$ cat src/rtl/midi_pkg.sv
// Shared types and constants for the MIDI voice allocator.
package midi_pkg;

    typedef struct packed {
        logic [7:0] status;
        logic [6:0] data1;
        logic [6:0] data2;
        logic [1:0] count;
    } midi_msg_t;

    typedef enum logic [1:0] {IDLE, DECODE, SCAN, COMMIT} alloc_state_t;

    typedef enum logic [1:0] {MSG_NONE, MSG_NOTE_ON, MSG_NOTE_OFF, MSG_ALL_OFF} msg_kind_t;

    localparam logic [3:0] MIDI_NOTE_OFF    = 4'h8;
    localparam logic [3:0] MIDI_NOTE_ON     = 4'h9;
    localparam logic [3:0] MIDI_CC          = 4'hB;
    localparam logic [6:0] CC_ALL_SOUND_OFF = 7'd120;
    localparam logic [6:0] CC_ALL_NOTES_OFF = 7'd123;

endpackage

$ cat src/rtl/midi_msg_decode.sv
// Classifies a snapshotted MIDI message into none / note on / note off / all off.
// Define MIDI_VOICE_ALLOFF_EN to recognise CC 120/123 as all off.
module midi_msg_decode
    import midi_pkg::*;
#(
    parameter int unsigned CHANNEL = 0,
    parameter int unsigned OMNI    = 0
) (
    input  logic [7:0] status,
    input  logic [6:0] data1,
    input  logic [6:0] data2,
    input  logic [1:0] count,
    output logic [1:0] kind
);

    logic chan_ok;

    assign chan_ok = (OMNI != 0) || (status[3:0] == 4'(CHANNEL));

`ifndef MIDI_VOICE_ALLOFF_EN
    logic unused_data1;
    assign unused_data1 = ^data1;
`endif

    always_comb begin
        kind = MSG_NONE;
        if (chan_ok && count == 2'd3) begin
            case (status[7:4])
                // Note On with zero velocity is a Note Off by MIDI convention
                MIDI_NOTE_ON:  kind = (data2 != 7'd0) ? MSG_NOTE_ON : MSG_NOTE_OFF;
                MIDI_NOTE_OFF: kind = MSG_NOTE_OFF;
`ifdef MIDI_VOICE_ALLOFF_EN
                MIDI_CC: begin
                    if (data1 == CC_ALL_SOUND_OFF || data1 == CC_ALL_NOTES_OFF) begin
                        kind = MSG_ALL_OFF;
                    end
                end
`endif
                default:       kind = MSG_NONE;
            endcase
        end
    end

endmodule

$ cat src/rtl/midi_voice_alloc.sv
// Note On/Off voice allocator: match first, then free voice, then steal the oldest.
// Define MIDI_VOICE_ALLOFF_EN to release all voices on CC 120/123.
module midi_voice_alloc
    import midi_pkg::*;
#(
    parameter int unsigned NUM_VOICES = 4,
    parameter int unsigned CHANNEL    = 0,
    parameter int unsigned OMNI       = 0
) (
    input  logic                      baud_clk,
    input  logic                      rst,
    input  logic                      completed,
    input  logic [7:0]                status_in,
    input  logic [7:0]                data1_in,
    input  logic [7:0]                data2_in,
    input  logic [1:0]                bytes_cnt_in,
    output logic [NUM_VOICES-1:0]     voice_gate,
    output logic [NUM_VOICES-1:0]     voice_trig,
    output logic [7*NUM_VOICES-1:0]   voice_note,
    output logic [7*NUM_VOICES-1:0]   voice_vel,
    output logic                      busy,
    output logic                      overrun
);

    localparam int unsigned IDX_W = (NUM_VOICES > 1) ? $clog2(NUM_VOICES) : 1;
    localparam logic [IDX_W-1:0] LAST_IDX = IDX_W'(NUM_VOICES - 1);

    alloc_state_t          state;
    midi_msg_t             msg_q;
    logic                  completed_q;
    logic                  accept;
    logic [1:0]            kind;
    logic [NUM_VOICES-1:0] gate_q;
    logic [NUM_VOICES-1:0] trig_q;
    logic [6:0]            note_q [NUM_VOICES];
    logic [6:0]            vel_q  [NUM_VOICES];
    logic [7:0]            age_q  [NUM_VOICES];
    logic [IDX_W-1:0]      idx_q;
    logic [IDX_W-1:0]      match_idx_q;
    logic [IDX_W-1:0]      free_idx_q;
    logic [IDX_W-1:0]      oldest_idx_q;
    logic [IDX_W-1:0]      target;
    logic [7:0]            oldest_age_q;
    logic                  match_found_q;
    logic                  free_found_q;
    logic                  overrun_q;
    logic                  unused_msb;

    assign unused_msb = data1_in[7] ^ data2_in[7];
    assign accept     = completed && !completed_q;

    midi_msg_decode #(
        .CHANNEL (CHANNEL),
        .OMNI    (OMNI)
    ) u_decode (
        .status (msg_q.status),
        .data1  (msg_q.data1),
        .data2  (msg_q.data2),
        .count  (msg_q.count),
        .kind   (kind)
    );

    always_comb begin
        if (match_found_q) begin
            target = match_idx_q;
        end else if (free_found_q) begin
            target = free_idx_q;
        end else begin
            target = oldest_idx_q;
        end
    end

    always_ff @(posedge baud_clk or posedge rst) begin
        if (rst) begin
            state         <= IDLE;
            msg_q         <= '0;
            completed_q   <= 1'b0;
            gate_q        <= '0;
            trig_q        <= '0;
            idx_q         <= '0;
            match_idx_q   <= '0;
            free_idx_q    <= '0;
            oldest_idx_q  <= '0;
            oldest_age_q  <= '0;
            match_found_q <= 1'b0;
            free_found_q  <= 1'b0;
            overrun_q     <= 1'b0;
            for (int i = 0; i < int'(NUM_VOICES); i++) begin
                note_q[i] <= '0;
                vel_q[i]  <= '0;
                age_q[i]  <= '0;
            end
        end else begin
            completed_q <= completed;
            trig_q      <= '0;
            overrun_q   <= accept && (state != IDLE);
            case (state)
                IDLE: begin
                    if (accept) begin
                        msg_q.status <= status_in;
                        msg_q.data1  <= data1_in[6:0];
                        msg_q.data2  <= data2_in[6:0];
                        msg_q.count  <= bytes_cnt_in;
                        state        <= DECODE;
                    end
                end
                DECODE: begin
                    idx_q         <= '0;
                    match_found_q <= 1'b0;
                    free_found_q  <= 1'b0;
                    case (kind)
                        MSG_NOTE_ON, MSG_NOTE_OFF: state <= SCAN;
                        MSG_ALL_OFF:               state <= COMMIT;
                        default:                   state <= IDLE;
                    endcase
                end
                SCAN: begin
                    if (!match_found_q && gate_q[idx_q] && note_q[idx_q] == msg_q.data1) begin
                        match_found_q <= 1'b1;
                        match_idx_q   <= idx_q;
                    end
                    if (!free_found_q && !gate_q[idx_q]) begin
                        free_found_q <= 1'b1;
                        free_idx_q   <= idx_q;
                    end
                    // strict compare keeps the lowest index on equal ages
                    if (idx_q == '0 || age_q[idx_q] > oldest_age_q) begin
                        oldest_idx_q <= idx_q;
                        oldest_age_q <= age_q[idx_q];
                    end
                    if (idx_q == LAST_IDX) begin
                        state <= COMMIT;
                    end else begin
                        idx_q <= idx_q + 1'b1;
                    end
                end
                COMMIT: begin
                    state <= IDLE;
                    case (kind)
                        MSG_NOTE_OFF: begin
                            if (match_found_q) gate_q[match_idx_q] <= 1'b0;
                        end
                        MSG_NOTE_ON: begin
                            for (int i = 0; i < int'(NUM_VOICES); i++) begin
                                if (IDX_W'(i) == target) begin
                                    note_q[i] <= msg_q.data1;
                                    vel_q[i]  <= msg_q.data2;
                                    age_q[i]  <= 8'd0;
                                    gate_q[i] <= 1'b1;
                                    trig_q[i] <= 1'b1;
                                end else if (gate_q[i] && age_q[i] != 8'hFF) begin
                                    age_q[i] <= age_q[i] + 8'd1;
                                end
                            end
                        end
                        MSG_ALL_OFF: begin
                            gate_q <= '0;
                            for (int i = 0; i < int'(NUM_VOICES); i++) age_q[i] <= 8'd0;
                        end
                        default: ;
                    endcase
                end
                default: state <= IDLE;
            endcase
        end
    end

    for (genvar g = 0; g < NUM_VOICES; g++) begin : g_pack
        assign voice_note[7*g +: 7] = note_q[g];
        assign voice_vel[7*g +: 7]  = vel_q[g];
    end

    assign voice_gate = gate_q;
    assign voice_trig = trig_q;
    assign busy       = (state != IDLE);
    assign overrun    = overrun_q;

endmodule

$ cat config.mk
export PLATFORM = ihp-sg13g2
export DESIGN_NAME = midi_voice_alloc
export DESIGN_NICKNAME = d
export VERILOG_FILES = /design/src/rtl/midi_pkg.sv /design/src/rtl/midi_msg_decode.sv /design/src/rtl/midi_voice_alloc.sv
export SDC_FILE = /design/constraint.sdc
export NUM_CORES = 1
export LEC_CHECK = 0
export BUFFER_PORTS_ARGS = -buffer_cell sg13g2_buf_2
export CAP_MARGIN = 20
export CELL_PAD_IN_SITES_DETAIL_PLACEMENT = 1
export CELL_PAD_IN_SITES_GLOBAL_PLACEMENT = 1
export CORE_MARGIN = 20
export CORE_UTILIZATION = 48
export CTS_CLUSTER_DIAMETER = 30
export DETAILED_ROUTE_END_ITERATION = 7
export PLACE_DENSITY = 0.86
export REMOVE_ABC_BUFFERS = 1
export SETUP_SLACK_MARGIN = 0.4
export SLEW_MARGIN = 20
export SYNTH_ARGS = -nofsm -noshare
export SYNTH_HDL_FRONTEND = slang
export SYNTH_SLANG_ARGS = --single-unit
$ cat constraint.sdc
create_clock -name baud_clk -period 4.9 [get_ports baud_clk]
set_clock_uncertainty 0.15 [all_clocks]
set_input_delay 0.98 -clock baud_clk [delete_from_list [all_inputs] [get_ports baud_clk]]
set_output_delay 0.98 -clock baud_clk [all_outputs]
set_load 0.02 [all_outputs]
$ cat ihp-sg13g2_excerpts/config.mk
# Excerpt of ihp-sg13g2/config.mk
# The design's config.mk overrides what is set with ?=.
export DONT_USE_CELLS += \
sg13g2_lgcp_1 \
sg13g2_sighold \
sg13g2_slgcp_1 \
sg13g2_dfrbp_2
export IO_PLACER_V ?= Metal2
export IO_PLACER_H ?= Metal3
export MIN_ROUTING_LAYER    ?= Metal2
export MAX_ROUTING_LAYER    ?= Metal5
$ cat ihp-sg13g2_excerpts/tech.lef
# Excerpt of ihp-sg13g2/lef/sg13g2_tech.lef
LAYER Metal2
  TYPE ROUTING ;
  DIRECTION VERTICAL ;
  PITCH 0.48 ;
  WIDTH 0.20 ;
END Metal2
LAYER Metal3
  TYPE ROUTING ;
  DIRECTION HORIZONTAL ;
  PITCH 0.42 ;
  WIDTH 0.20 ;
END Metal3
LAYER Metal4
  TYPE ROUTING ;
  DIRECTION VERTICAL ;
  PITCH 0.48 ;
  WIDTH 0.20 ;
END Metal4
LAYER Metal5
  TYPE ROUTING ;
  DIRECTION HORIZONTAL ;
  PITCH 0.42 ;
  WIDTH 0.20 ;
END Metal5
# Excerpt of ihp-sg13g2/lef/sg13g2_stdcell.lef
SITE CoreSite
  CLASS CORE ;
  SIZE 0.48 BY 3.78 ;
END CoreSite
$ cat ihp-sg13g2_excerpts/setRC.tcl
# Excerpt of ihp-sg13g2/setRC.tcl
# kohm/um and pF/um, for estimates until the routed wires are extracted.
set_layer_rc -layer Metal2 -resistance 2.53519E-03 -capacitance 1.69121E-04
set_layer_rc -layer Metal3 -resistance 1.54329E-03 -capacitance 1.82832E-04
set_layer_rc -layer Metal4 -resistance 6.31424E-04 -capacitance 1.66454E-04
set_layer_rc -layer Metal5 -resistance 6.84051E-04 -capacitance 8.57431E-05
set_wire_rc -signal -resistance 2.07259E-03 -capacitance 1.73072E-04
set_wire_rc -clock -resistance 2.48603E-03 -capacitance 1.44812E-04
$ cat ihp-sg13g2_excerpts/cells.lib
/* Excerpt of the cell library that the flow read, with its values unchanged. Cells: for some kinds
   of gate, the type with the most total area after synthesis of run 1. It also covers part of the
   worst setup path after layout of run 1. Delay tables are given for some arcs of that path. Where
   several tables fit an arc's edges, the slowest sets its delay; tables that set no delay on this
   path are left out. Further tables are examples, with their first few index points only. Other
   cells, attributes and tables are omitted. */
/* ihp-sg13g2/lib/sg13g2_stdcell_typ_1p20V_25C.lib */
library (sg13g2_stdcell_typ_1p20V_25C) {
  delay_model : table_lookup;
  capacitive_load_unit (1,pf);
  leakage_power_unit : "1pW";
  time_unit : "1ns";
  voltage_unit : "1V";
  nom_temperature : 25;
  nom_voltage : 1.2;
  operating_conditions (sg13g2_stdcell_typ_1p20V_25C) {
    process : 1;
    temperature : 25;
    voltage : 1.2;
  }
  lu_table_template (TIMING_DELAY_7x7ds1) {
    variable_1 : input_net_transition;
    variable_2 : total_output_net_capacitance;
  }
  power_lut_template (passive_POWER_7x1ds1) {
    variable_1 : input_transition_time;
  }
  cell (sg13g2_a21oi_1) {
    area : 9.072;
    pin (Y) {
      direction : "output";
      function : "!((A1*A2)+B1)";
      max_capacitance : 0.3;
      timing () {
        related_pin : "A1";
        timing_sense : negative_unate;
        timing_type : combinational;
        cell_rise (TIMING_DELAY_7x7ds1) {
          index_1 ("0.0186, 0.0966, 0.174, 0.3294, 0.6408, 1.263, 2.5074");
          index_2 ("0.001, 0.0234, 0.039, 0.0648, 0.108, 0.18, 0.3");
          values ( \
            "0.0469102, 0.178703, 0.268736, 0.417645, 0.666346, 1.08112, 1.77306", \
            "0.0726478, 0.211162, 0.301619, 0.450773, 0.700058, 1.11469, 1.80719", \
            "0.0867366, 0.238452, 0.33006, 0.479457, 0.728737, 1.14493, 1.8359", \
            "0.104241, 0.286579, 0.384197, 0.536899, 0.787412, 1.20277, 1.8944", \
            "0.123357, 0.362764, 0.476565, 0.644055, 0.90416, 1.32262, 2.015", \
            "0.142695, 0.469674, 0.613915, 0.814119, 1.10644, 1.5496, 2.25152", \
            "0.167298, 0.610371, 0.806202, 1.06678, 1.42268, 1.93598, 2.69387" \
          );
        }
      }
    }
    pin (A1) {
      direction : "input";
      capacitance : 0.00301392;
      rise_capacitance : 0.00298592;
      fall_capacitance : 0.00304192;
    }
    pin (A2) {
      direction : "input";
      capacitance : 0.00304949;
      rise_capacitance : 0.00309582;
      fall_capacitance : 0.00300316;
    }
    pin (B1) {
      direction : "input";
      capacitance : 0.00287829;
      rise_capacitance : 0.0029488;
      fall_capacitance : 0.00280779;
    }
  }
  cell (sg13g2_dfrbpq_1) {
    area : 48.9888;
    cell_leakage_power : 510.516;
    pin (Q) {
      direction : "output";
      function : "IQ";
      max_capacitance : 0.3;
    }
    pin (CLK) {
      direction : "input";
      capacitance : 0.00276968;
      rise_capacitance : 0.00296935;
      fall_capacitance : 0.00253673;
      internal_power () {
        rise_power (passive_POWER_7x1ds1) {
          index_1 ("0.0186, 0.0966, 0.174");
          values ( \
            "0.0110468, 0.0106605, 0.0106869" \
          );
        }
      }
    }
    pin (D) {
      direction : "input";
      capacitance : 0.00141962;
      rise_capacitance : 0.00140953;
      fall_capacitance : 0.00142972;
    }
    pin (RESET_B) {
      direction : "input";
      capacitance : 0.00508666;
      rise_capacitance : 0.00509659;
      fall_capacitance : 0.00507838;
    }
    ff (IQ,IQN) {
      clear : "RESET_B'";
      clocked_on : "CLK";
      next_state : "D";
    }
  }
  cell (sg13g2_mux2_1) {
    area : 18.144;
    cell_leakage_power : 246.339;
    pin (X) {
      direction : "output";
      function : "(!S*A0)+(S*A1)";
      max_capacitance : 0.3;
    }
    pin (A0) {
      direction : "input";
      capacitance : 0.00278055;
      rise_capacitance : 0.00282301;
      fall_capacitance : 0.00273808;
    }
    pin (A1) {
      direction : "input";
      capacitance : 0.00288461;
      rise_capacitance : 0.0029269;
      fall_capacitance : 0.00284232;
    }
    pin (S) {
      direction : "input";
      capacitance : 0.00505031;
      rise_capacitance : 0.00509659;
      fall_capacitance : 0.00500403;
    }
  }
  cell (sg13g2_mux4_1) {
    area : 38.1024;
    pin (X) {
      direction : "output";
      function : "(A0*(!S0*!S1))+(A1*(S0*!S1))+(A2*(!S0*S1))+(A3*(S0*S1))";
      max_capacitance : 0.3;
      timing () {
        related_pin : "S0";
        timing_sense : negative_unate;
        timing_type : combinational;
        when : "(A2 * !A3 * S1)";
        cell_fall (TIMING_DELAY_7x7ds1) {
          index_1 ("0.0186, 0.0966, 0.174, 0.3294, 0.6408, 1.263, 2.5074");
          index_2 ("0.001, 0.0234, 0.039, 0.0648, 0.108, 0.18, 0.3");
          values ( \
            "0.194835, 0.275779, 0.316005, 0.376246, 0.473544, 0.633285, 0.898353", \
            "0.234428, 0.315231, 0.355565, 0.416041, 0.513167, 0.672991, 0.938279", \
            "0.259685, 0.3404, 0.380296, 0.440952, 0.538142, 0.697789, 0.963171", \
            "0.296848, 0.377372, 0.417106, 0.477745, 0.574825, 0.734406, 0.999884", \
            "0.352369, 0.433161, 0.472763, 0.533236, 0.630368, 0.789764, 1.05485", \
            "0.432988, 0.514317, 0.554269, 0.61458, 0.711835, 0.871289, 1.13639", \
            "0.545097, 0.628162, 0.66899, 0.729649, 0.827378, 0.987331, 1.25271" \
          );
        }
      }
    }
    pin (A0) {
      direction : "input";
      capacitance : 0.0027824;
      rise_capacitance : 0.00282588;
      fall_capacitance : 0.00273892;
    }
    pin (A1) {
      direction : "input";
      capacitance : 0.00275974;
      rise_capacitance : 0.00280055;
      fall_capacitance : 0.00271894;
    }
    pin (A2) {
      direction : "input";
      capacitance : 0.00278105;
      rise_capacitance : 0.0028228;
      fall_capacitance : 0.0027393;
    }
    pin (A3) {
      direction : "input";
      capacitance : 0.00284281;
      rise_capacitance : 0.00288339;
      fall_capacitance : 0.00280222;
    }
    pin (S0) {
      direction : "input";
      capacitance : 0.00824878;
      rise_capacitance : 0.00983066;
      fall_capacitance : 0.0066669;
    }
    pin (S1) {
      direction : "input";
      capacitance : 0.00501805;
      rise_capacitance : 0.0050733;
      fall_capacitance : 0.0049628;
    }
  }
  cell (sg13g2_o21ai_1) {
    area : 9.072;
    cell_leakage_power : 126.64;
    pin (Y) {
      direction : "output";
      function : "!((A1+A2)*B1)";
      max_capacitance : 0.3;
    }
    pin (A1) {
      direction : "input";
      capacitance : 0.00337155;
      rise_capacitance : 0.00346418;
      fall_capacitance : 0.00327892;
    }
    pin (A2) {
      direction : "input";
      capacitance : 0.0033406;
      rise_capacitance : 0.00352754;
      fall_capacitance : 0.00315366;
    }
    pin (B1) {
      direction : "input";
      capacitance : 0.00320963;
      rise_capacitance : 0.00329962;
      fall_capacitance : 0.00311964;
    }
  }
}
# --- Use of the excerpt's cells after synthesis of run 1 ---
synth_cells_by_type:
  columns: ["cell", "n", "area_um2"]
  rows:
  - ["dfrbpq_1", 142, 6956.4]
  - ["mux2_1", 93, 1687.4]
  - ["mux4_1", 16, 609.6]
  - ["o21ai_1", 39, 353.8]
  - ["a21oi_1", 24, 217.7]
  - ["other types (24)", 265, 2498.2]
  - ["all cells", 579, 12323.2]

# --- Slew, load and delay along the final worst setup path of run 1 ---
# With extracted wires. A load is pins plus wire; the timer also models wire resistance, so a delay can differ from the table's value at that load.
layout_launch:
  kind: "register to register"
  launch_clk_at_ns: 0.3664
layout_path_arcs:
  columns: ["cell", "arc", "edge_in_out", "wire_delay_in_ns", "input_slew_ns", "fanout", "load_pF", "cell_delay_ns", "t_out_ns"]
  rows:
  - ["dfrbpq_1", "CLK -> Q", "rise -> rise", 0.0000, 0.0250, 8, 0.0397, 0.2699, 0.6362]
  - ["buf_1", "A -> X", "rise -> rise", 0.0004, 0.1660, 6, 0.0469, 0.2337, 0.8703]
  - ["buf_1", "A -> X", "rise -> rise", 0.0002, 0.1960, 8, 0.0954, 0.3745, 1.2450]
  - ["mux4_1", "S0 -> X", "rise -> fall", 0.0020, 0.3906, 3, 0.0217, 0.3818, 1.6288]
  - ["xnor2_1", "B -> Y", "fall -> rise", 0.0004, 0.1067, 1, 0.0039, 0.0962, 1.7254]
  - ["nand4_1", "D -> Y", "rise -> fall", 0.0000, 0.0763, 2, 0.0082, 0.1601, 1.8855]
  - ["or3_1", "A -> X", "fall -> fall", 0.0001, 0.1367, 2, 0.0098, 0.1993, 2.0849]
  - ["a21oi_1", "A1 -> Y", "fall -> rise", 0.0001, 0.0536, 2, 0.0111, 0.1194, 2.2043]
  - ["a221oi_1", "C1 -> Y", "rise -> fall", 0.0002, 0.1237, 3, 0.0152, 0.1059, 2.3105]
  - ["o21ai_1", "A2 -> Y", "fall -> rise", 0.0001, 0.1427, 7, 0.0447, 0.4197, 2.7303]
  - ["mux2_1", "S -> X", "rise -> fall", 0.0008, 0.4595, 1, 0.0028, 0.2478, 2.9788]
layout_capture:
  t_arrival_ns: 2.9789
  required_ns: 4.9970
  slack_ns: 2.0182

==> results of run 1 <==
==> metrics by stage <==
stage | hold slack [ns] | utilization | cells | power, W | instance area (um2)
final | 0.105 | 0.593 | 741 | 0.00312 | 14700
after global routing | 0.113 | 0.593 | 741 | 0.00319 | 14700
after CTS | 0.104 | 0.593 | 741 | 0.00312 | 14700
after detailed placement | 0.0921 | 0.529 | 678 | 0.00172 | 13100
after global placement | 0.0880 | 0.529 | 678 | 0.00171 | 13100
after floorplan | 0.0820 | - | 537 | 0.00170 | 11900
==> worst paths after layout <==
path	start	end	depth (start not counted)
setup / recovery	idx_q[0]	oldest_age_q[2]	10
hold / removal	completed_q	overrun	1
setup reg to reg	idx_q[0]	oldest_age_q[2]	10
hold reg to reg	completed_q	overrun	1
max in group asynchronous	rst	oldest_age_q[7]	7
min in group asynchronous	rst	voice_note[20]	2
==> state kept, by name, summed over array words and instances (netlist names) <==
name / count
completed_q: 1
msg_q: 24
age_q: 32
overrun: 1
state: 2
voice_vel: 28
voice_trig: 4
voice_gate: 4
oldest_age_q: 8
free_found_q: 1
free_idx_q: 2
idx_q: 2
match_idx_q: 2
match_found_q: 1
oldest_idx_q: 2
voice_note: 28
==> layer usage <==
layer   vias up  GRT usage  share of wire
Metal1     2493          -              -
Metal4        0    0.00212          0.035
Metal2     2557      0.252           0.55
Metal3      130      0.137           0.41
Metal5        -          0              0
==> final cells by class <==
class                   instances  area, um2
repair buffers                141       1190
flip-flops and latches        142       6960
fillers                      1440      10100
multi-input cells             370       4820
clock buffers                  49       1500
clock inverters                14       76.2
inverters                      25        136
==> power breakdown <==
| group | internal [W] | switching [W] |
|---|---|---|
| Clock | 0.000975 | 0.000430 |
| Sequential | 0.00161 | 0.0000299 |
| Combinational | 0.0000372 | 0.0000373 |
| Total | 0.00262 | 0.000498 |
==> synthesized netlist by cell type, drive strengths merged <==
| cell | count | area (um2) |
|---|---|---|
| and4 | 4 | 58.1 |
| nor2 | 32 | 236 |
| nor4 | 5 | 54.4 |
| nand2 | 36 | 261 |
| a22oi | 6 | 65.1 |
| dfrbpq | 142 | 6960 |
| mux2 | 93 | 1690 |
| buf | 42 | 412 |
| or3 | 1 | 12.7 |
| xor2 | 15 | 218 |
| a221oi | 3 | 43.5 |
| nand3b | 1 | 12.7 |
| a21o | 9 | 114 |
| nand3 | 17 | 154 |
| and2 | 7 | 63.5 |
| nand2b | 17 | 154 |
| and3 | 2 | 25.4 |
| o21ai | 39 | 354 |
| nand4 | 21 | 229 |
| nor2b | 5 | 45.4 |
| xnor2 | 9 | 131 |
| a21oi | 24 | 218 |
| inv | 25 | 136 |
| nor3 | 8 | 72.6 |
| mux4 | 16 | 610 |
==> kinds of logic (layout without fill, tap and decap cells) <==
logic type / Yosys count / count (layout) / share of synthesized area
AOI/OAI and AO/OA: 81 / 81 / 0.0645
xor gates and xnor gates: 24 / 24 / 0.0283
buffers and inverters: 67 / 229 / 0.0445
DFF: 142 / 142 / 0.564
muxes: 109 / 109 / 0.186
and+or+nand+nor: 156 / 156 / 0.112
==> worst reg2reg max path, stage by stage, from the launching register on <==
cell and delay (ns):
dfrbpq_1 0.27, buf_1 0.23, buf_1 0.37, mux4_1 0.38, xnor2_1 0.10, nand4_1 0.16, or3_1 0.20, a21oi_1 0.12
a221oi_1 0.11, o21ai_1 0.42, mux2_1 0.25
==> impl_metrics.csv, run 1 <==
group,metric,value,unit
sta,finalHoldViolations,0,
cts,cts_root_buffer,"buf_8",
final_layout,nets,758,
floorplanning,chipHeight,200,um
sta,drv_fanout,1,
final_layout,final_common_cell,"dfrbpq_1",
setup_path,slowest_delay,0.42,ns
sta,period_needed,2.88,ns
setup_path,crit_arrival,2.98,ns
sta,drv_slew,0,
final_layout,drive_gt1_frac,0.192,
place,gp_congestion,0.563,
routing,routed_wl,27.6,mm
run,maxCapViolCount,0,
sta,fin_setup_tns,0,ns
synth,syn_area_per_cell,21.3,um2
cts,post_cts_resized,0,
sta,timing.fmax,347,MHz
setup_path,worstPathRequired,5.00,ns
synth,yosysWarnings,1,
cts,cts_buffer_depth,3,
final_layout,diodes,0,
status,status,"finished with violations",
cts,cts_sinks,142,
place,placement.io_buffers,92,
floorplanning,start_util,0.497,
floorplanning,die_area,0.0401,mm2
routing,vias,5180,
setup_path,critPathKind,"register to register",
routing,wl_metal4,954,um
setup_path,critPathCaptureType,"register",
setup_path,cp_max_fo,8,
global_routing,grt_usage,0.0945,
cts,clk_latency,0.37,ns
routing,avgRoutedWirePerCell,37.2,um
floorplanning,dieWidth,200,um
place,dpl_worst_slack,2.03,ns
floorplanning,core,0.0248,mm2
cts,cts_made_buffers,49,
pwr,p_leak,665,nW
global_routing,antenna_found_initial,0,
routing,drtIter0Drc,241,
setup_path,path_common_cell,"buf_1",
final_layout,area_growth,19.1,%
global_routing,first_global_vias,5579,
synth,ys_ff_latch,142,
floorplanning,core.rowCount,41,
setup_path,critPathLaunchType,"register",
place,dp.final_hpwl,19.2,mm
setup_path,cp_num_buf_inv,2,
floorplanning,io_pins,95,
hold_path,hold_path.class,"register to register",
sta,timing.final.ws_setup,2.02,ns
sta,rsz0062_at_grt,"false",
cts,cts_max_level,5,
cts,cts_tree,"done",
setup_path,ff2ff_setup_slack,2.02,ns
sta,final-setup-viol-count,0,
routing,first_pass_iters,4,
setup_path,worst_path_max_delay_cell,"o21ai_1",
setup_path,critical_path.top_delay_family,"compound AO/OA/AOI/OAI gates",
routing,drc_errors,0,
routing,routed_via_density,6.99,
final_layout,mostFrequentLayoutCells,"dfrbpq_1, mux2_1, buf_2",
pwr,vdd_ir_drop_max,2.36,mV
synth,syn-cell-area,0.0123,mm2
sta,period_share,0.588,
cts,cts_setup_buffers,0,
cts,path_clk_slew,0.02,ns
status,violations,"max-fanout violations",
pwr,power.density,213,mW/mm2
routing,drtAntennaViolNets,0,
cts,cts_hold_buf,0,
sta,slew_headroom,0.771,
global_routing,grt_max_degree,17,
global_routing,grt.overflow.total,0,
synth,seq_area_frac_synth,0.564,
global_routing,grt_first_pass_wirelength,42.6,mm
floorplanning,nWellTaps,0,
synth,yosysUniqueCellTypes,29,
synth,netlist_instances,579,
sta,worst_pin_slew,0.575,ns
setup_path,path_cells,"buf_1 > buf_1 > mux4_1 > xnor2_1 > nand4_1 > or3_1 > a21oi_1 > a221oi_1 > o21ai_1 > mux2_1",
routing,wl_metal3,11.3,mm
routing,metal2_length,15.3,mm
Power figures use the tool's default switching activity.
==> run 2, diff against run 1 <==
ABC_AREA = 1   (was not set)
CORE_UTILIZATION = 46   (was 48)
clock period = 2.8 ns   (was 4.9 ns; I/O delays follow)
==> run 2 against run 1 <==
Net effect: the run still ends with max-fanout violations unresolved; sequential power is 73% higher; combinational power is 110% higher; final cell count is 31% higher; flip-flop and latch count stayed put; fmax is 33% higher; area after synthesis is 3.2% higher; clock-buffer cell count stayed put; first-iteration DRC count is 32% higher; critical endpoint is now match_idx_q[1]; largest power group unchanged.
==> impl_metrics.csv, run 2 <==
group,metric,value,unit
cts,path_clk_slew,0.03,ns
floorplanning,start_util,0.472,
setup_path,worstPathRequired,2.87,ns
synth,synth_compound_area_frac,0.119,
place,dpl_worst_slack,0.579,ns
floorplanning,io_pins,95,
routing,metal2_length,16.2,mm
final_layout,mostFrequentLayoutCells,"dfrbpq_1, nand2_1, buf_2",
setup_path,ff2ff_setup_slack,0.64,ns
synth,yosysUniqueCellTypes,32,
synth,seq_area_frac_synth,0.547,
synth,yosysMostFrequentCell,"dfrbpq_1",
routing,vias,5918,
global_routing,antenna_found_initial,0,
synth,ys_ff_latch,142,
cts,cts_max_level,5,
final_layout,largest_register_ff_count,32,
floorplanning,nWellTaps,0,
floorplanning,core,0.0269,mm2
routing,wl_metal4,981,um
synth,synth_comb_area_leader,"simple AND/OR/NAND/NOR gates",
synth,syn_area_per_cell,16.2,um2
place,dp.final_hpwl,21.3,mm
routing,routed_wl,29.1,mm
final_layout,nets,986,
final_layout,largest_register,"age_q",
setup_path,crit_arrival,2.23,ns
status,violations,"max-fanout violations",
sta,rsz0062_at_grt,"false",
final_layout,area_growth,19.1,%
setup_path,critPathLaunchType,"register",
place,gp_congestion,0.546,
sta,drv_slew,0,
cts,cts_sinks,142,
hold_path,min_from,"voice_vel[23]",
setup_path,r2r_cells,10,
hold_path,hold_path.class,"register to register",
hold_path,hold-path-endpoint,"voice_vel[23]",
floorplanning,dieWidth,206,um
cts,cts_root_buffer,"buf_8",
setup_path,r2r-start,"idx_q[0]",
synth,netlist_top_cells_count,"dfrbpq_1, nand2_1, o21ai_1",
synth,synthXorXnorAreaFrac,0.00457,
routing,first_pass_iters,5,
synth,synth_top_cell_area_share,0.547,
pwr,power.density,359,mW/mm2
setup_path,path_common_cell,"nand3_1",
sta,timing.fmax,463,MHz
sta,finalHoldViolations,0,
global_routing,grt_usage,0.0942,
sta,slew_headroom,0.857,
setup_path,cp_num_buf_inv,2,
synth,netlist_top_cells_area,"dfrbpq_1, nand2_1, o21ai_1, nor2_1, inv_1",
synth,netlist_instances,786,
routing,avgRoutedWirePerCell,30.0,um
synth,synthFlopType,"dfrbpq_1",
floorplanning,core.rowCount,43,
cts,cts_tree,"done",
cts,cts_buffer_depth,3,
setup_path,timing.rr.end,"match_idx_q[1]",
floorplanning,chipHeight,206,um
sta,drv_fanout,1,
cts,cts_setup_buffers,0,
sta,period_needed,2.16,ns
setup_path,cp_max_fo,7,
hold_path,min_path_cells,2,
global_routing,grt_first_pass_wirelength,45.4,mm
setup_path,slowest_delay,0.28,ns
synth,synth-simple-area-share,0.247,
global_routing,first_global_vias,6200,
sta,worst_pin_slew,0.359,ns
final_layout,drive_gt1_frac,0.244,
routing,drc_errors,0,
synth,syn-cell-area,0.0127,mm2
pwr,p_leak,730,nW
final_layout,fill_cells,1805,
routing,wl_metal3,11.9,mm
synth,synthMuxAreaShare,0.0114,
global_routing,grt_max_degree,17,
sta,timing.final.ws_setup,0.638,ns
routing,drtAntennaViolNets,0,
final_layout,final_area,0.0151,mm2
cts,cts_made_buffers,49,
place,placement.io_buffers,92,
cts,clk_latency,0.37,ns
place,place_area,0.0136,mm2
setup_path,critical_path.top_delay_family,"simple AND/OR/NAND/NOR gates",
setup_path,critPathCaptureType,"register",
routing,drtIter0Drc,318,
setup_path,path_cells,"buf_1 > nand2_2 > inv_1 > a22oi_1 > and2_1 > nand2_1 > nand3_1 > nor4_1 > nand3_1 > o21ai_1",
status,status,"finished with violations",
run,maxCapViolCount,0,
setup_path,worst_path_max_delay_cell,"nand3_1",
final_layout,diodes,0,
global_routing,grt.overflow.total,0,
synth,yosysWarnings,1,
sta,period_share,0.772,
pwr,vdd_ir_drop_max,5.63,mV
final_layout,final_common_cell,"dfrbpq_1",
setup_path,critPathKind,"register to register",
floorplanning,die_area,0.0425,mm2
synth,synth_top_area_cell,"dfrbpq_1",
sta,final-setup-viol-count,0,
routing,routed_via_density,6.11,
## run 2: cell types whose count changed in the layout (fill, tap and decap cells not counted), moves of 29 or more
cell     previous run  this run
inv_1              39        88
nand2_2             0        32
o21ai_1            39        86
nor2_2              1        30
nand2_1            36       126
mux2_1             93         8
nor2_1             31        64
## run 2: per-stage QoR
stage	utilization	std cells	setup TNS [ns]	power (W)	hold WS, ns
finish	0.563	969	0	0.00544	0.140
global route	0.563	969	0	0.00558	0.125
CTS	0.562	969	0	0.00545	0.138
detailed placement	0.504	906	0	0.00300	0.132
global placement	0.504	906	0	0.00299	0.127
floorplan	-	756	-76.75	0.00295	0.112
## run 2: layout make-up
| type | count | area [um2] | share of cell area |
|---|---|---|---|
| Clock buffer | 49 | 1500 | 0.0993 |
| Clock inverter | 14 | 76.2 | 0.00503 |
| Inverter | 83 | 486 | 0.0321 |
| Multi-Input combinational cell | 531 | 4860 | 0.321 |
| Sequential cell | 142 | 6960 | 0.459 |
| Timing Repair Buffer | 150 | 1260 | 0.0833 |
## run 2: cell families (layout without fill, tap and decap cells)
family          Yosys count  in the layout
mux                       8              8
xor+xnor                  4              4
simple gates            364            364
compound gates          155            155
flops                   142            142
buf+inv                 113            296
## run 2: repair_timing
item / 4_1_cts / 5_1_grt
hold endpoints to repair: 0 / 0
hold buffers: 0 / 0
endpoints found under the setup margin: 0 / 15
resized for setup: 0 / 2
## run 2: how the worst max path moves through the flow
stage                   from         endpoint  slack [ns]  depth (start not counted)
floorplan                rst         age_q[0]       -0.54                          1
global placement    idx_q[0]  oldest_age_q[5]        0.64                         17
detailed placement  idx_q[0]  oldest_age_q[1]        0.58                         17
CTS                 idx_q[0]  oldest_age_q[1]        0.52                         17
global route        idx_q[0]  oldest_age_q[0]        0.46                         17
finish              idx_q[0]   match_idx_q[1]        0.64                         10
## run 2: power by group
part / switching [W] / internal (W) / total [W]
combinational: 0.000105 / 0.0000478 / 0.000153
sequential: 0.0000221 / 0.00280 / 0.00283
clock: 0.000752 / 0.00171 / 0.00246
total: 0.000879 / 0.00456 / 0.00544
## run 2: tightest hold or removal path, stage by stage, from the launching register on
cell and delay (ns):
dfrbpq_1 0.17, nand2_1 0.04, o21ai_1 0.04
## run 2: per-layer routing
layer / up-vias / part of all wire / track usage
Metal5: - / 0 / 0
Metal2: 2751 / 0.56 / 0.253
Metal4: 0 / 0.034 / 0.00169
Metal1: 3031 / - / -
Metal3: 136 / 0.41 / 0.136
==> run 3, diff against run 2 <==
CORE_UTILIZATION = 42   (was 46)
PLACE_DENSITY = 0.82   (was 0.86)
clock period = 1.8 ns   (was 2.8 ns; I/O delays follow)
==> run 3 against run 2 <==
Net effect: the flow finishes with violations (max-fanout violations, negative setup slack); critical path depth grew 4; core utilization grew 5.7 points; design area grew 21%; global-route usage grew 1.2 points; sequential share of layout area shrank 7.8 points; worst hold slack lost 0.12 ns; critical endpoint unchanged; largest cell class unchanged; largest power group unchanged.
==> impl_metrics.csv, run 3 (synthesis gave the netlist of run 2 again) <==
group,metric,value,unit
status,status,"finished with violations",
status,violations,"max-fanout violations, negative setup slack",
sta,slew_headroom,0.874,
final_layout,largest_register_ff_count,32,
sta,drv_slew,0,
setup_path,r2r_cells,14,
sta,worst_pin_slew,0.317,ns
hold_path,min_path_cells,3,
final_layout,nets,1149,
hold_path,min_from,"data2_in[3]",
hold_path,hold_path.class,"primary input to register",
routing,drtAntennaViolNets,0,
routing,metal2_length,23.1,mm
cts,clk_latency,0.39,ns
setup_path,critPathCaptureType,"register",
final_layout,fill_cells,1888,
global_routing,grt_first_pass_wirelength,53.7,mm
cts,cts_root_buffer,"buf_8",
floorplanning,core.rowCount,45,
sta,finalHoldViolations,0,
setup_path,ff2ff_setup_slack,-0.17,ns
sta,rsz0062_at_grt,"true",
sta,timing.final.ws_setup,-0.166,ns
floorplanning,chipHeight,214,um
floorplanning,dieWidth,214,um
global_routing,grt.overflow.total,0,
pwr,vdd_ir_drop_max,9.75,mV
sta,period_share,1.09,
setup_path,timing.rr.end,"match_idx_q[1]",
final_layout,largest_register,"age_q",
floorplanning,start_util,0.430,
routing,drc_errors,0,
cts,cts_max_level,5,
cts,path_clk_slew,0.03,ns
place,dp.final_hpwl,21.9,mm
routing,wl_metal4,4.15,mm
setup_path,path_cells,"nor2_2 > buf_8 > buf_8 > buf_16 > buf_8 > nand2_2 > o21ai_1 > nor2_2 > inv_2 > a21oi_2 > and2_1 > nand3_1 > buf_2 > o21ai_1",
cts,cts_made_buffers,49,
final_layout,drive_gt1_frac,0.418,
routing,first_pass_iters,4,
setup_path,cp_max_fo,7,
floorplanning,io_pins,95,
place,place_area,0.0140,mm2
final_layout,final_common_cell,"dfrbpq_1",
setup_path,cp_num_buf_inv,6,
place,dpl_worst_slack,-0.0736,ns
hold_path,hold-path-endpoint,"msg_q[5]",
sta,timing.fmax,509,MHz
global_routing,grt_max_degree,17,
final_layout,area_growth,44.1,%
floorplanning,die_area,0.0458,mm2
pwr,p_leak,734,nW
global_routing,grt_usage,0.106,
place,placement.io_buffers,92,
floorplanning,nWellTaps,0,
place,gp_congestion,0.550,
routing,drtIter0Drc,641,
setup_path,critPathKind,"register to register",
routing,wl_metal3,15.1,mm
routing,routed_via_density,6.53,
pwr,power.density,477,mW/mm2
sta,drv_fanout,1,
routing,routed_wl,42.3,mm
setup_path,slowest_delay,0.29,ns
global_routing,first_global_vias,6857,
setup_path,crit_arrival,2.05,ns
setup_path,worstPathRequired,1.89,ns
final_layout,final_area,0.0183,mm2
routing,highest_layer,"Metal5",
floorplanning,core,0.0296,mm2
cts,cts_buffer_depth,3,
routing,vias,7389,
sta,final-setup-viol-count,22,
sta,period_needed,1.97,ns
global_routing,antenna_found_initial,0,
cts,cts_tree,"done",
sta,fin_setup_tns,-1.01,ns
final_layout,diodes,0,
routing,avgRoutedWirePerCell,37.4,um
cts,cts_sinks,142,
setup_path,critPathLaunchType,"register",
setup_path,critical_path.top_delay_family,"buffers and inverters",
final_layout,mostFrequentLayoutCells,"dfrbpq_1, buf_2, buf_1",
run,maxCapViolCount,0,
setup_path,worst_path_max_delay_cell,"dfrbpq_2",
setup_path,path_common_cell,"buf_8",
setup_path,r2r-start,"idx_q[0]",
==> run 3: changes by cell type in the layout (fill, tap and decap cells not counted), moves of 26 or more <==
cell,change
nand2_2,+59
nand2_1,-59
nor2_1,-26
buf_2,+33
buf_8,+48
nor2_2,+26
buf_1,+51
==> run 3: report_power, final <==
| group | internal, W | total (W) | switching (W) |
|---|---|---|---|
| logic | 0.000141 | 0.000354 | 0.000213 |
| clock network | 0.00266 | 0.00397 | 0.00131 |
| registers | 0.00437 | 0.00441 | 0.0000481 |
| total | 0.00717 | 0.00874 | 0.00157 |
==> run 3: routing by layer <==
layer,track usage,vias up
Metal5,0,-
Metal4,0.0108,6
Metal3,0.142,405
Metal2,0.292,3612
Metal1,-,3366
==> run 3: repair_timing <==
| action | 4_1_cts | 5_1_grt |
|---|---|---|
| setup endpoints to repair | 112 | 128 |
| setup buffers | 78 | 44 |
| resized for setup | 139 | 120 |
| endpoints found under the hold margin | 4 | 12 |
| hold buffers | 3 | 12 |
| pin swaps | 38 | 39 |
==> run 3: layout make-up <==
cell class              instances  area, um2  share of cell area
clock buffers                  49       1500              0.0821
clock inverters                14       76.2             0.00416
inverters                      83        535              0.0292
multi-input cells             531       5370               0.293
flip-flops and latches        142       6980               0.381
repair buffers                313       3850               0.210
==> run 3: worst register-to-register path, stage by stage, from the launching register on <==
cell,delay (ns)
dfrbpq_2,0.29
nor2_2,0.08
buf_8,0.10
buf_8,0.08
buf_16,0.07
buf_8,0.07
nand2_2,0.04
o21ai_1,0.09
nor2_2,0.15
inv_2,0.07
a21oi_2,0.10
and2_1,0.12
nand3_1,0.12
buf_2,0.16
o21ai_1,0.14
==> run 3: through the flow <==
step | cells | utilization | hold WS (ns) | power, W
6_report | 1132 | 0.620 | 0.0158 | 0.00874
5_1_grt | 1132 | 0.620 | -0.0288 | 0.00892
4_1_cts | 1076 | 0.578 | 0.00171 | 0.00852
3_5_place_dp | 932 | 0.473 | 0.129 | 0.00468
3_3_place_gp | 932 | 0.473 | 0.125 | 0.00467
2_1_floorplan | 756 | - | 0.112 | 0.00459
==> run 3: worst max-delay path by stage <==
stage | from | endpoint | slack [ns] | cells after the start
finish | idx_q[0] | match_idx_q[1] | -0.17 | 14
global route | idx_q[0] | match_idx_q[1] | -0.25 | 13
CTS | idx_q[1] | oldest_age_q[6] | 0.09 | 17
detailed placement | idx_q[0] | oldest_age_q[6] | -0.07 | 18
global placement | idx_q[0] | oldest_age_q[7] | -0.03 | 18
floorplan | rst | age_q[0] | -1.34 | 1
